**src/rtl/ula_32_if.sv**
```systemverilog
// ula_32_if: operand/result bundle between the MIPS execute stage and ula_32.
// Overflow exists only when ULA32_OVF_EN is defined.
interface ula_32_if;
    logic [3:0]  ULAControl;
    logic [31:0] scrA;
    logic [31:0] scrB;
    logic [31:0] ULAResult;
    logic        Zero;
`ifdef ULA32_OVF_EN
    logic        Overflow;
`endif

    // Datapath side: drives the operation, consumes the registered result.
    modport master (
        output ULAControl,
        output scrA,
        output scrB,
        input  ULAResult,
`ifdef ULA32_OVF_EN
        input  Overflow,
`endif
        input  Zero
    );

    // ALU side: consumes the operation, drives the registered result.
    modport slave (
        input  ULAControl,
        input  scrA,
        input  scrB,
        output ULAResult,
`ifdef ULA32_OVF_EN
        output Overflow,
`endif
        output Zero
    );
endinterface

```
**src/rtl/ula_32.sv**
```systemverilog
// ula_32: 32-bit MIPS ALU with a one-cycle registered result and zero flag.
// Optional signed-overflow flag for ADD/SUB enabled by defining ULA32_OVF_EN.
module ula_32 (
    input  logic     clk,
    input  logic     rst_n,
    ula_32_if.slave  bus
);

    typedef enum logic [3:0] {
        OP_ADD  = 4'b0000,
        OP_SUB  = 4'b0001,
        OP_SUB2 = 4'b0010,
        OP_AND  = 4'b0011,
        OP_OR   = 4'b0100,
        OP_XOR  = 4'b0101,
        OP_SLE  = 4'b0110,
        OP_SLD  = 4'b0111,
        OP_SAD  = 4'b1000
    } ula_op_e;

    ula_op_e     op;
    logic [31:0] a;
    logic [31:0] b;
    logic [4:0]  shamt;
    logic [31:0] sum;
    logic [31:0] diff;
    logic [31:0] result_d;
    logic [31:0] result_q;
    logic        zero_d;
    logic        zero_q;

    assign op    = ula_op_e'(bus.ULAControl);
    assign a     = bus.scrA;
    assign b     = bus.scrB;
    // Only the low five bits select a shift distance; the rest of B is ignored.
    assign shamt = b[4:0];
    assign sum   = a + b;
    assign diff  = a - b;

    // Select the next result; unused opcodes 1001-1111 yield zero.
    always_comb begin
        // NOTE: default assignment first so no path leaves result_d unassigned (no latch).
        result_d = 32'h0000_0000;
        unique case (op)
            OP_ADD:          result_d = sum;
            OP_SUB, OP_SUB2: result_d = diff;
            OP_AND:          result_d = a & b;
            OP_OR:           result_d = a | b;
            OP_XOR:          result_d = a ^ b;
            OP_SLE:          result_d = a << shamt;
            OP_SLD:          result_d = a >> shamt;
            OP_SAD:          result_d = $unsigned($signed(a) >>> shamt);
            default:         result_d = 32'h0000_0000;
        endcase
    end

    // Zero is derived from the value being registered, not from the old register.
    assign zero_d = (result_d == 32'h0000_0000);

    // Output register for result and zero flag; synchronous active-low reset.
    always_ff @(posedge clk) begin
        // NOTE: non-blocking assignments for all registered state.
        if (!rst_n) begin
            result_q <= 32'h0000_0000;
            zero_q   <= 1'b1;
        end else begin
            result_q <= result_d;
            zero_q   <= zero_d;
        end
    end

    assign bus.ULAResult = result_q;
    assign bus.Zero      = zero_q;

`ifdef ULA32_OVF_EN
    logic ovf_d;
    logic ovf_q;

    // Signed overflow: ADD when operand signs agree and the result sign differs;
    // SUB when operand signs differ and the result sign differs from A.
    always_comb begin
        ovf_d = 1'b0;
        unique case (op)
            OP_ADD:          ovf_d = (a[31] == b[31]) && (sum[31] != a[31]);
            OP_SUB, OP_SUB2: ovf_d = (a[31] != b[31]) && (diff[31] != a[31]);
            default:         ovf_d = 1'b0;
        endcase
    end

    // Overflow is registered alongside the result.
    always_ff @(posedge clk) begin
        if (!rst_n) begin
            ovf_q <= 1'b0;
        end else begin
            ovf_q <= ovf_d;
        end
    end

    assign bus.Overflow = ovf_q;
`endif

endmodule

```
**src/flat_wrapper.sv**
```systemverilog
// flat-port wrapper written by rule: the top's interface ports become plain ports
module ula_32_flat 
  (clk, rst_n, bus_ULAControl, bus_scrA, bus_scrB, bus_ULAResult, bus_Zero);
  ula_32_if bus_i ();
  input  logic clk;
  input  logic rst_n;
  input wire logic [$bits(bus_i.ULAControl)-1:0] bus_ULAControl;
  input wire logic [$bits(bus_i.scrA)-1:0] bus_scrA;
  input wire logic [$bits(bus_i.scrB)-1:0] bus_scrB;
  output wire logic [$bits(bus_i.ULAResult)-1:0] bus_ULAResult;
  output wire logic [$bits(bus_i.Zero)-1:0] bus_Zero;
  assign bus_i.ULAControl = bus_ULAControl;
  assign bus_i.scrA = bus_scrA;
  assign bus_i.scrB = bus_scrB;
  assign bus_ULAResult = bus_i.ULAResult;
  assign bus_Zero = bus_i.Zero;
  ula_32 u_core (.clk(clk), .rst_n(rst_n), .bus(bus_i));
endmodule
```
**config.mk**
```make
export PLATFORM = asap7
export DESIGN_NAME = ula_32_flat
export DESIGN_NICKNAME = d
export VERILOG_FILES = /design/src/rtl/ula_32_if.sv /design/src/rtl/ula_32.sv /design/src/flat_wrapper.sv
export SDC_FILE = /design/constraint.sdc
export NUM_CORES = 1
export LEC_CHECK = 0
export BUFFER_PORTS_ARGS = -buffer_cell BUFx2_ASAP7_75t_R
export CORE_ASPECT_RATIO = 1.1
export CORE_UTILIZATION = 63
export CORNER = WC
export CTS_CLUSTER_SIZE = 40
export DETAILED_ROUTE_END_ITERATION = 8
export PLACE_DENSITY = 0.87
export SYNTH_ARGS = -nofsm -noshare
export SYNTH_HDL_FRONTEND = slang
export SYNTH_SLANG_ARGS = --single-unit
export TNS_END_PERCENT = 5
```
**constraint.sdc**
```tcl
# times in ps, capacitances in fF
create_clock -name clk -period 970 [get_ports clk]
set_input_delay 48.5 -clock clk [delete_from_list [all_inputs] [get_ports clk]]
set_output_delay 48.5 -clock clk [all_outputs]
set_load 2 [all_outputs]
```
-- Word-level counts from Yosys, hierarchy flattened
Index checks and enable logic that the tools add are counted.
- bits in registers: 33
- output and inout bits: 33
- add/subtract/negate cells: 2
- eq/ne operators: 8
- shift-type cells: 3
- multiplexer cells: 1
- bitwise operators: 3
- reductions and logical operators: 3
- operators with widths (kind ; count):
    one-hot mux 32 bit (8 select lines) ; 1
    adder 32 bit ; 1
    AND 32 bit ; 1
    logical NOT 32 bit ; 1
    bitwise OR 32 bit ; 1
    << shifter 32 x 5 -> 32 bit ; 1
    >> shifter 32 x 5 -> 32 bit ; 1
    >>> shifter 32 x 5 -> 32 bit ; 1
    subtractor 32 bit ; 1
    bitwise XOR 32 bit ; 1
    == test 4 x 3 -> 1 bit, second input constant ; 4
    == test 4 x 2 -> 1 bit, second input constant ; 2
    == test 4 x 1 -> 1 bit, second input constant ; 1
    == test 4 bit, second input constant ; 1
    logical NOT 4 bit ; 1
    OR reduction 2 bit ; 1

-- Logic depth before layout (Yosys ltp)
Gate-level depths: netlist of the first run.
- word-level depth: 4
- gate-level depth with buffers: 18

-- Worst setup path before layout of the first run
No wires, ideal clock.
- path kind: input to register
- start: in bus_scrB[1]
- end: reg u_core.zero_q (netlist: u_core.bus.Zero)
- library setup time: 28.9 ps
- arrival: 888.9 ps
- data required time: 941.1 ps
- slack: 52.2 ps
- stages: 18
- path buffers: 5
- path through: BUFx2 BUFx2 BUFx2 BUFx2 BUFx2 XNOR2x2 FAx1 XNOR2x2 XNOR2x2 NAND2x1 OA211x2 AND4x1 AND5x1 AND5x1 AND5x1 AND4x1 AND5x2 AO31x2
- longest elaborated chain between the ends: 3
- elaborated cells between the ends (all ways): 10
- those cells by class: add/sub (2); shift (3); mux (1); bitwise (3); reduce/logical (1)
- ends and longest elaborated chain (item ; line ; source):
    from (decl) ; flat_wrapper.sv:9 ; input wire logic [$bits(bus_i.scrB)-1:0] bus_scrB;
    subtractor 32 bit, or another cell as far along ; ula_32.sv:38 ; assign diff = a - b;
    one-hot mux 32 bit (8 select lines) (*) ; ula_32.sv:44 ; unique case (op)
    logical NOT 32 bit (*) ; ula_32.sv:58 ; assign zero_d = (result_d == 32'h0000_0000);
    to (signal assigned) ; ula_32.sv:68 ; zero_q <= zero_d;
    to (decl) ; ula_32.sv:30 ; logic zero_q;
Mark *: on every way between the ends. The rest lies on a longest branch, timed or not.
A chain may end at the register's enable or synchronous reset.

-- Worst setup path after layout of the first run
- start: in bus_scrB[5]
- end: reg u_core.zero_q (netlist: u_core.bus.Zero)
- longest elaborated chain between the ends: 3
- elaborated cells between the ends (all ways): 7
- those cells by class: add/sub (2); mux (1); bitwise (3); reduce/logical (1)
- ends and longest elaborated chain (item ; line):
    subtractor 32 bit, or another cell as far along ; ula_32.sv:38
    one-hot mux 32 bit (8 select lines) (*) ; ula_32.sv:44
    logical NOT 32 bit (*) ; ula_32.sv:58
Marked as above.

==> parameters.txt, run 1 <==
Parameter                              Value

Placement
  Port bufs ... 102
  Post-Place Worst Slack ... 35.64 ps
  HPWL reported at the end of detailed placement ... 4288 um
  Cell count after placement ... 1721
  Gp weighted congestion ... 0.7492

Hold path
  Launch instance of the worst min-delay path ... rst_n
  Worst hold path type ... in2reg

Logic synthesis
  Mapped Cells ... 1587
  Commonest cells in the synthesized netlist ... AO21x1_ASAP7_75t_R (144), OA21x2_ASAP7_75t_R (139), OA211x2_ASAP7_75t_R (137)
  Ys async rst share ... 0%
  Cell taking the most area after synthesis ... OA211x2_ASAP7_75t_R
  Yosys reg bits ... 33
  Net Count, Synth ... 1658
  Netlist cell types ... 47
  Cell area after synthesis ... 167.1 um^2
  Most frequent cell after synthesis ... AO21x1_ASAP7_75t_R
  Sequential-to-total area share from yosys stat ... 5.758%
  Number of warnings printed during yosys synthesis ... 1
  Largest cells by area after synthesis ... OA211x2_ASAP7_75t_R (9.6%), OA21x2_ASAP7_75t_R (8.5%), AO21x1_ASAP7_75t_R (7.5%)
  Post-synth top flop ... DFFHQNx1_ASAP7_75t_R
  Fraction of post-synthesis cell area in the top cell type by area ... 9.562%
  Post-Syn Area per Cell ... 0.1053 um^2

Drt
  First-pass detailed-route iteration total ... 4
  Routed wire length per instance ... 3.107 um
  Drt drc ... 0
  Detailed router's first-iteration violation count ... 745
  Number of antenna-violating nets in the routed design ... 0
  Vias/cell ... 10.04
  Vias after detailed routing ... 17360
  Wire length after detailed routing ... 5372 um

Worst setup path
  Worst setup path startpoint ... bus_scrB[5]
  Kind of end point of the critical path ... register
  Top cell family by delay on the critical path ... simple AND/OR/NAND/NOR gates
  Worst path cell trace ... BUFx2 -> OR5x1 -> BUFx2 -> OR5x1 -> AOI221x1 -> XNOR2x2 -> AND2x4 -> AND2x2 -> OA31x2 -> OR4x1 -> NAND2x1 -> XNOR2x2 -> AOI221x1 -> AND5x2 -> AO31x2
  Category of the worst setup path launch point ... input port
  Worst-path fanout max ... 9
  Worst path bufs/invs ... 2
  Required arrival time at the worst endpoint ... 1027 ps
  Levels on crit path ... 15
  Arrival time reported for the critical path endpoint ... 920 ps
  Crit path largest cell delay ... 122 ps
  CP Class ... in2reg
  Cell type of the slowest stage on the worst timing path ... OR5x1_ASAP7_75t_R
  End point of the critical path ... u_core.bus.Zero

STA
  Ratio of final minimum period to clock period ... 88.89%
  Period minus WS final ... 862.2 ps
  Summed negative setup slack over all endpoints ... 0 ps
  Worst hold slack ... 2.711 ps
  Rel. slew slack ... 21.57%
  Peak Freq ... 1160 MHz
  Final hold violation count ... 0
  Final slew viol count ... 0
  Slew at the pin closest to its max-slew limit ... 251.0 ps
  PnR worst setup slack ... 107.8 ps
  Unrepaired setup endpoints after global routing ... false
  Setup-violating endpoint count in the final report ... 0

Final layout
  Ratio of cells with drive above 1 in the final layout ... 46.29%
  Count of antenna diodes in the layout ... 0
  Area delta synth->final ... 3.429%
  Net count reported at finish ... 1675
  Final std cells w/o fill ... 1729
  Fillers ... 1335

Floorplan
  Number of placed I/O pins ... 103
  Placeable Area ... 259.4 um^2
  Number of rows in the core area ... 62
  Die H ... 19.08 um
  Die area ... 334.5 um^2
  Chip width ... 17.53 um
  Initial cell density of the core ... 64.41%

Clock network
  Max Root-Sink Buffers ... 2
  CTS clk-pin slew, worst paths ... 33 ps
  CTS H-tree lvls ... 2
  Clock tree from TritonCTS ... built
  CTS root buffer ... BUFx4_ASAP7_75t_R
  # clock sinks ... 33
  Cts repair resizes ... 0
  Count of hold-fix buffers inserted at cts ... 0
  Post-CTS setup repair buffer count ... 0
  Number of buffers inserted during clock tree synthesis ... 5

Power and ir drop
  Peak VDD IR ... 1.616 mV
  LEAKAGE ... 1939 nW
  Power density cells ... 1448 nW/um^2

GRT
  Wire length of the first global-routing pass ... 7824 um
  GRT Residual Overflow ... 0
  GRT Resource Usage Total ... 18.39%
  Via count of the first global-routing pass ... 14580
  Pin count of the biggest net entering global routing ... 67

Job
  Number of max-cap violations ... 0

Status
  Result of the run ... completed
[sequential cells by signal, indices dropped and copies added, names as in the netlist]
name and cells:
u_core.bus.Zero 1, u_core.bus.ULAResult 32
[layer usage]
metal	up-vias	track usage, %	wire length, um
M6	13	0.1140	15
M4	397	6.322	1070
M7	-	1.436	47
M3	2405	36.98	2497
M5	31	7.962	421
M1	5973	-	-
M2	8536	37.36	1319
[final cells by class]
type                            instances  area (um^2)  area share (%)
Multi-Input combinational cell       1301        142.0           82.18
Timing Repair Buffer                  150        11.43           6.613
Sequential cell                        33        9.623           5.567
Inverter                              113        5.001           2.893
Tap cell                              124        3.616           2.092
Clock buffer                            7        1.064          0.6158
Clock inverter                          1      0.07290         0.04218
[through the flow]
| stage | total power, mW | area, um^2 | util, % |
|---|---|---|---|
| 6_report | 0.2503 | 172.8 | 66.62 |
| 4_1_cts | 0.2455 | 172.8 | 66.62 |
| 5_1_grt | 0.2550 | 172.8 | 66.62 |
| 3_5_place_dp | 0.2182 | 171.7 | 66.19 |
| 3_3_place_gp | 0.2161 | 171.7 | 66.19 |
| 2_1_floorplan | 0.1898 | 167.1 | - |
[cell families after synthesis]
kind of cell	after synthesis	share of synthesized area [%]
simple gates	588	32.56
flops	33	5.758
xor+xnor	71	6.875
compound gates	622	43.95
buf+inv	253	9.248
fa+ha+maj	20	1.614
[layout by cell type, fill, tap and decap left out, drive strengths merged, types with 8 or more instances in the layout]
master,netlist,routed
MAJ,19,19
OR2,46,46
BUF,140,157
OA211,137,137
AND3,58,58
OA31,9,9
AO221,21,21
OR5,10,10
AND4,36,36
AO21,145,145
NOR3,8,8
OA21,139,139
OA33,9,9
INV,113,114
OR3,120,120
AO32,20,20
NOR2,69,69
NAND2,87,87
AOI21,22,22
AO22,10,10
OAI21,26,26
OA222,13,13
XOR2,12,12
AO31,11,11
AND5,8,8
OA22,19,19
AND2,98,98
OR4,41,41
DFFHQN,33,33
XNOR2,59,59
[how the worst min path moves through the flow]
stage,to,slack (ps),cells after the start
floorplan,u_core.bus.ULAResult[16],59,1
global placement,u_core.bus.ULAResult[16],91,2
detailed placement,u_core.bus.ULAResult[16],91,2
CTS,u_core.bus.ULAResult[16],2,2
global route,u_core.bus.ULAResult[16],0.04,2
finish,u_core.bus.ULAResult[16],3,2
[power by group]
part	switching [mW]	internal, mW	total [mW]
sequential	0.000761	0.0358	0.0367
clock	0.0107	0.0171	0.0279
combinational	0.0975	0.0865	0.186
Power figures use the tool's default switching activity.
==> run 2, diff against run 1 <==
--- a/config.mk
+++ b/config.mk
@@ -5,8 +5,10 @@
 export SDC_FILE = /design/constraint.sdc
 export NUM_CORES = 1
 export LEC_CHECK = 0
+export ABC_AREA = 1
 export BUFFER_PORTS_ARGS = -buffer_cell BUFx2_ASAP7_75t_R
 export CORE_ASPECT_RATIO = 1.1
+export CORE_MARGIN = 2.5
 export CORE_UTILIZATION = 63
 export CORNER = WC
 export CTS_CLUSTER_SIZE = 40
==> parameters.txt, run 2 <==
Parameter                              Value

Drt
  Routed wire length per instance ... 2.543 um
  Number of antenna-violating nets in the routed design ... 0
  Drt drc ... 0
  Detailed router's first-iteration violation count ... 349
  Vias after detailed routing ... 16020
  Wire length after detailed routing ... 5027 um
  Vias/cell ... 8.101
  M2 WL ... 1367 um
  First-pass detailed-route iteration total ... 5
  Wire length on M4 ... 864 um
  DR WL M3 ... 2543 um

Final layout
  Post-layout instance area ... 184.2 um^2
  Fillers ... 1450
  Final core occ ... 66.92%
  Highest-count cells in the layout ignoring fill and taps ... NAND2x1_ASAP7_75t_R (250), NOR2x1_ASAP7_75t_R (241), INVx1_ASAP7_75t_R (210)
  Ratio of cells with drive above 1 in the final layout ... 22.07%
  Net count reported at finish ... 1919
  Area delta synth->final ... 3.753%
  Most common library cell in the layout ignoring fill and taps ... NAND2x1_ASAP7_75t_R
  Flip-flop count of the largest register after layout ... 32
  Count of antenna diodes in the layout ... 0

Logic synthesis
  Mapped Cells ... 1816
  Post-synth top flop ... DFFHQNx1_ASAP7_75t_R
  Ys async rst share ... 0%
  Largest cells by area after synthesis ... NAND2x1_ASAP7_75t_R (12%), AOI21x1_ASAP7_75t_R (12%), OAI21x1_ASAP7_75t_R (12%)
  Cell taking the most area after synthesis ... NAND2x1_ASAP7_75t_R
  Commonest cells in the synthesized netlist ... NAND2x1_ASAP7_75t_R (250), NOR2x1_ASAP7_75t_R (241), INVx1_ASAP7_75t_R (214)
  Number of warnings printed during yosys synthesis ... 1
  Fraction of post-synthesis cell area in the top cell type by area ... 12.32%
  Yosys reg bits ... 33
  Sequential-to-total area share from yosys stat ... 5.420%
  Cell area after synthesis ... 177.5 um^2
  Net Count, Synth ... 1887
  Post-Syn Area per Cell ... 0.09776 um^2
  Netlist cell types ... 40
  Most frequent cell after synthesis ... NAND2x1_ASAP7_75t_R

Worst setup path
  Arrival time reported for the critical path endpoint ... 892 ps
  Cell type of the slowest stage on the worst timing path ... NOR2x2_ASAP7_75t_R
  Library cell appearing most often on the critical path ... NAND2x1_ASAP7_75t_R
  CP Class ... in2reg
  Kind of end point of the critical path ... register
  Worst path cell trace ... BUFx2 -> NAND2x1 -> NAND2x1 -> NOR2x2 -> BUFx6f -> NOR2x1 -> NAND2x1 -> INVx1 -> OAI21x1 -> NAND2x1 -> NAND2x1 -> NOR2x1 -> NAND2x1 -> NAND2x1 -> NAND2x1 -> NAND2x1 -> AOI21x1 -> XOR2x2 -> AOI21x1 -> NAND2x1 -> NOR2x1 -> NAND2x1 -> OAI21x1
  Required arrival time at the worst endpoint ... 1029 ps
  Crit path largest cell delay ... 81 ps
  Worst-path fanout max ... 14
  Category of the worst setup path launch point ... input port

STA
  Summed negative setup slack over all endpoints ... 0 ps
  Peak Freq ... 1200 MHz
  Rel. slew slack ... 18.21%
  PnR worst setup slack ... 137.0 ps
  Ratio of final minimum period to clock period ... 85.88%
  Period minus WS final ... 833.0 ps
  Final hold violation count ... 0
  Final slew viol count ... 0
  Setup-violating endpoint count in the final report ... 0
  Slew at the pin closest to its max-slew limit ... 261.7 ps
  Unrepaired setup endpoints after global routing ... false

Power and ir drop
  Power density cells ... 1296 nW/um^2
  Final total power ... 0.2387 mW
  LEAKAGE ... 1985 nW
  Peak VDD IR ... 1.567 mV

Status
  Result of the run ... completed

Clock network
  Post-CTS setup repair buffer count ... 0
  CTS H-tree lvls ... 2
  Clock tree from TritonCTS ... built
  Max Root-Sink Buffers ... 2
  CTS clk-pin slew, worst paths ... 35 ps
  Count of hold-fix buffers inserted at cts ... 0
  Cts repair resizes ... 0
  # clock sinks ... 33
  CTS root buffer ... BUFx4_ASAP7_75t_R
  Number of buffers inserted during clock tree synthesis ... 5

Floorplan
  Die H ... 22.61 um
  Number of placed I/O pins ... 103
  Number of rows in the core area ... 64
  Die area ... 474.8 um^2
  Placeable Area ... 275.3 um^2
  Initial cell density of the core ... 64.50%
  Chip width ... 21.01 um

GRT
  GRT Residual Overflow ... 0
  Pin count of the biggest net entering global routing ... 68
  Wire length of the first global-routing pass ... 7520 um
  Via count of the first global-routing pass ... 14480
  GRT Resource Usage Total ... 12.32%

Placement
  HPWL reported at the end of detailed placement ... 4383 um
  Gp weighted congestion ... 0.7164
  Post-Place Worst Slack ... 67.40 ps
  Port bufs ... 102
  Placed Area ... 183.1 um^2

Hold path
  Worst hold path type ... in2reg

Job
  Number of max-cap violations ... 0
-- run 2: worst paths after layout --
kind	start	slack [ps]	to	depth (start not counted)
worst max-delay path	bus_ULAControl[0]	137	u_core.bus.Zero	23
worst min-delay path	rst_n	23	u_core.bus.Zero	2
-- run 2: worst max-delay path, delay by kind of cell --
family | cells | cell delay (ps)
buf+inv | 3 | 136
simple gates | 15 | 560
xor+xnor | 1 | 46
compound gates | 4 | 91
-- run 2: layout make-up --
class | count | area, um^2 | area share, %
clock buffers | 6 | 0.9477 | 0.5145
clock inverters | 2 | 0.1750 | 0.09498
inverters | 221 | 9.871 | 5.359
multi-input cells | 1460 | 150.2 | 81.53
flip-flops and latches | 33 | 9.623 | 5.224
well taps | 128 | 3.732 | 2.026
repair buffers | 127 | 9.681 | 5.256
-- run 2: through the flow --
stage	std cells	hold slack, ps
detailed placement	1969	113.5
global route	1977	23.93
global placement	1969	111.2
finish	1977	22.62
CTS	1977	20.85
floorplan	1816	100.0
-- run 2: kinds of logic after synthesis --
| kind of cell | after synthesis | synth area share (%) |
|---|---|---|
| AO/OA/AOI/OAI | 626 | 38.89 |
| XOR/XNOR | 28 | 2.529 |
| adder cells (fa/ha/maj) | 7 | 0.5584 |
| buffers and inverters | 323 | 9.994 |
| flip-flops | 33 | 5.420 |
| AND/OR/NAND/NOR | 799 | 42.60 |
-- run 2: per-layer routing --
layer	vias to the layer above	part of all wire (%)	GRT usage (%)
M7	-	0	0
M6	0	0.14	0
M2	8238	27	25.31
M3	1515	51	26.66
M1	6066	-	-
M4	192	17	3.545
M5	4	4.9	3.697
-- run 2: power by group --
| part | total [mW] | switching (mW) | internal [mW] |
|---|---|---|---|
| clock | 0.0284 | 0.0121 | 0.0162 |
| sequential | 0.0359 | 0.000631 | 0.0351 |
| combinational | 0.174 | 0.109 | 0.0634 |
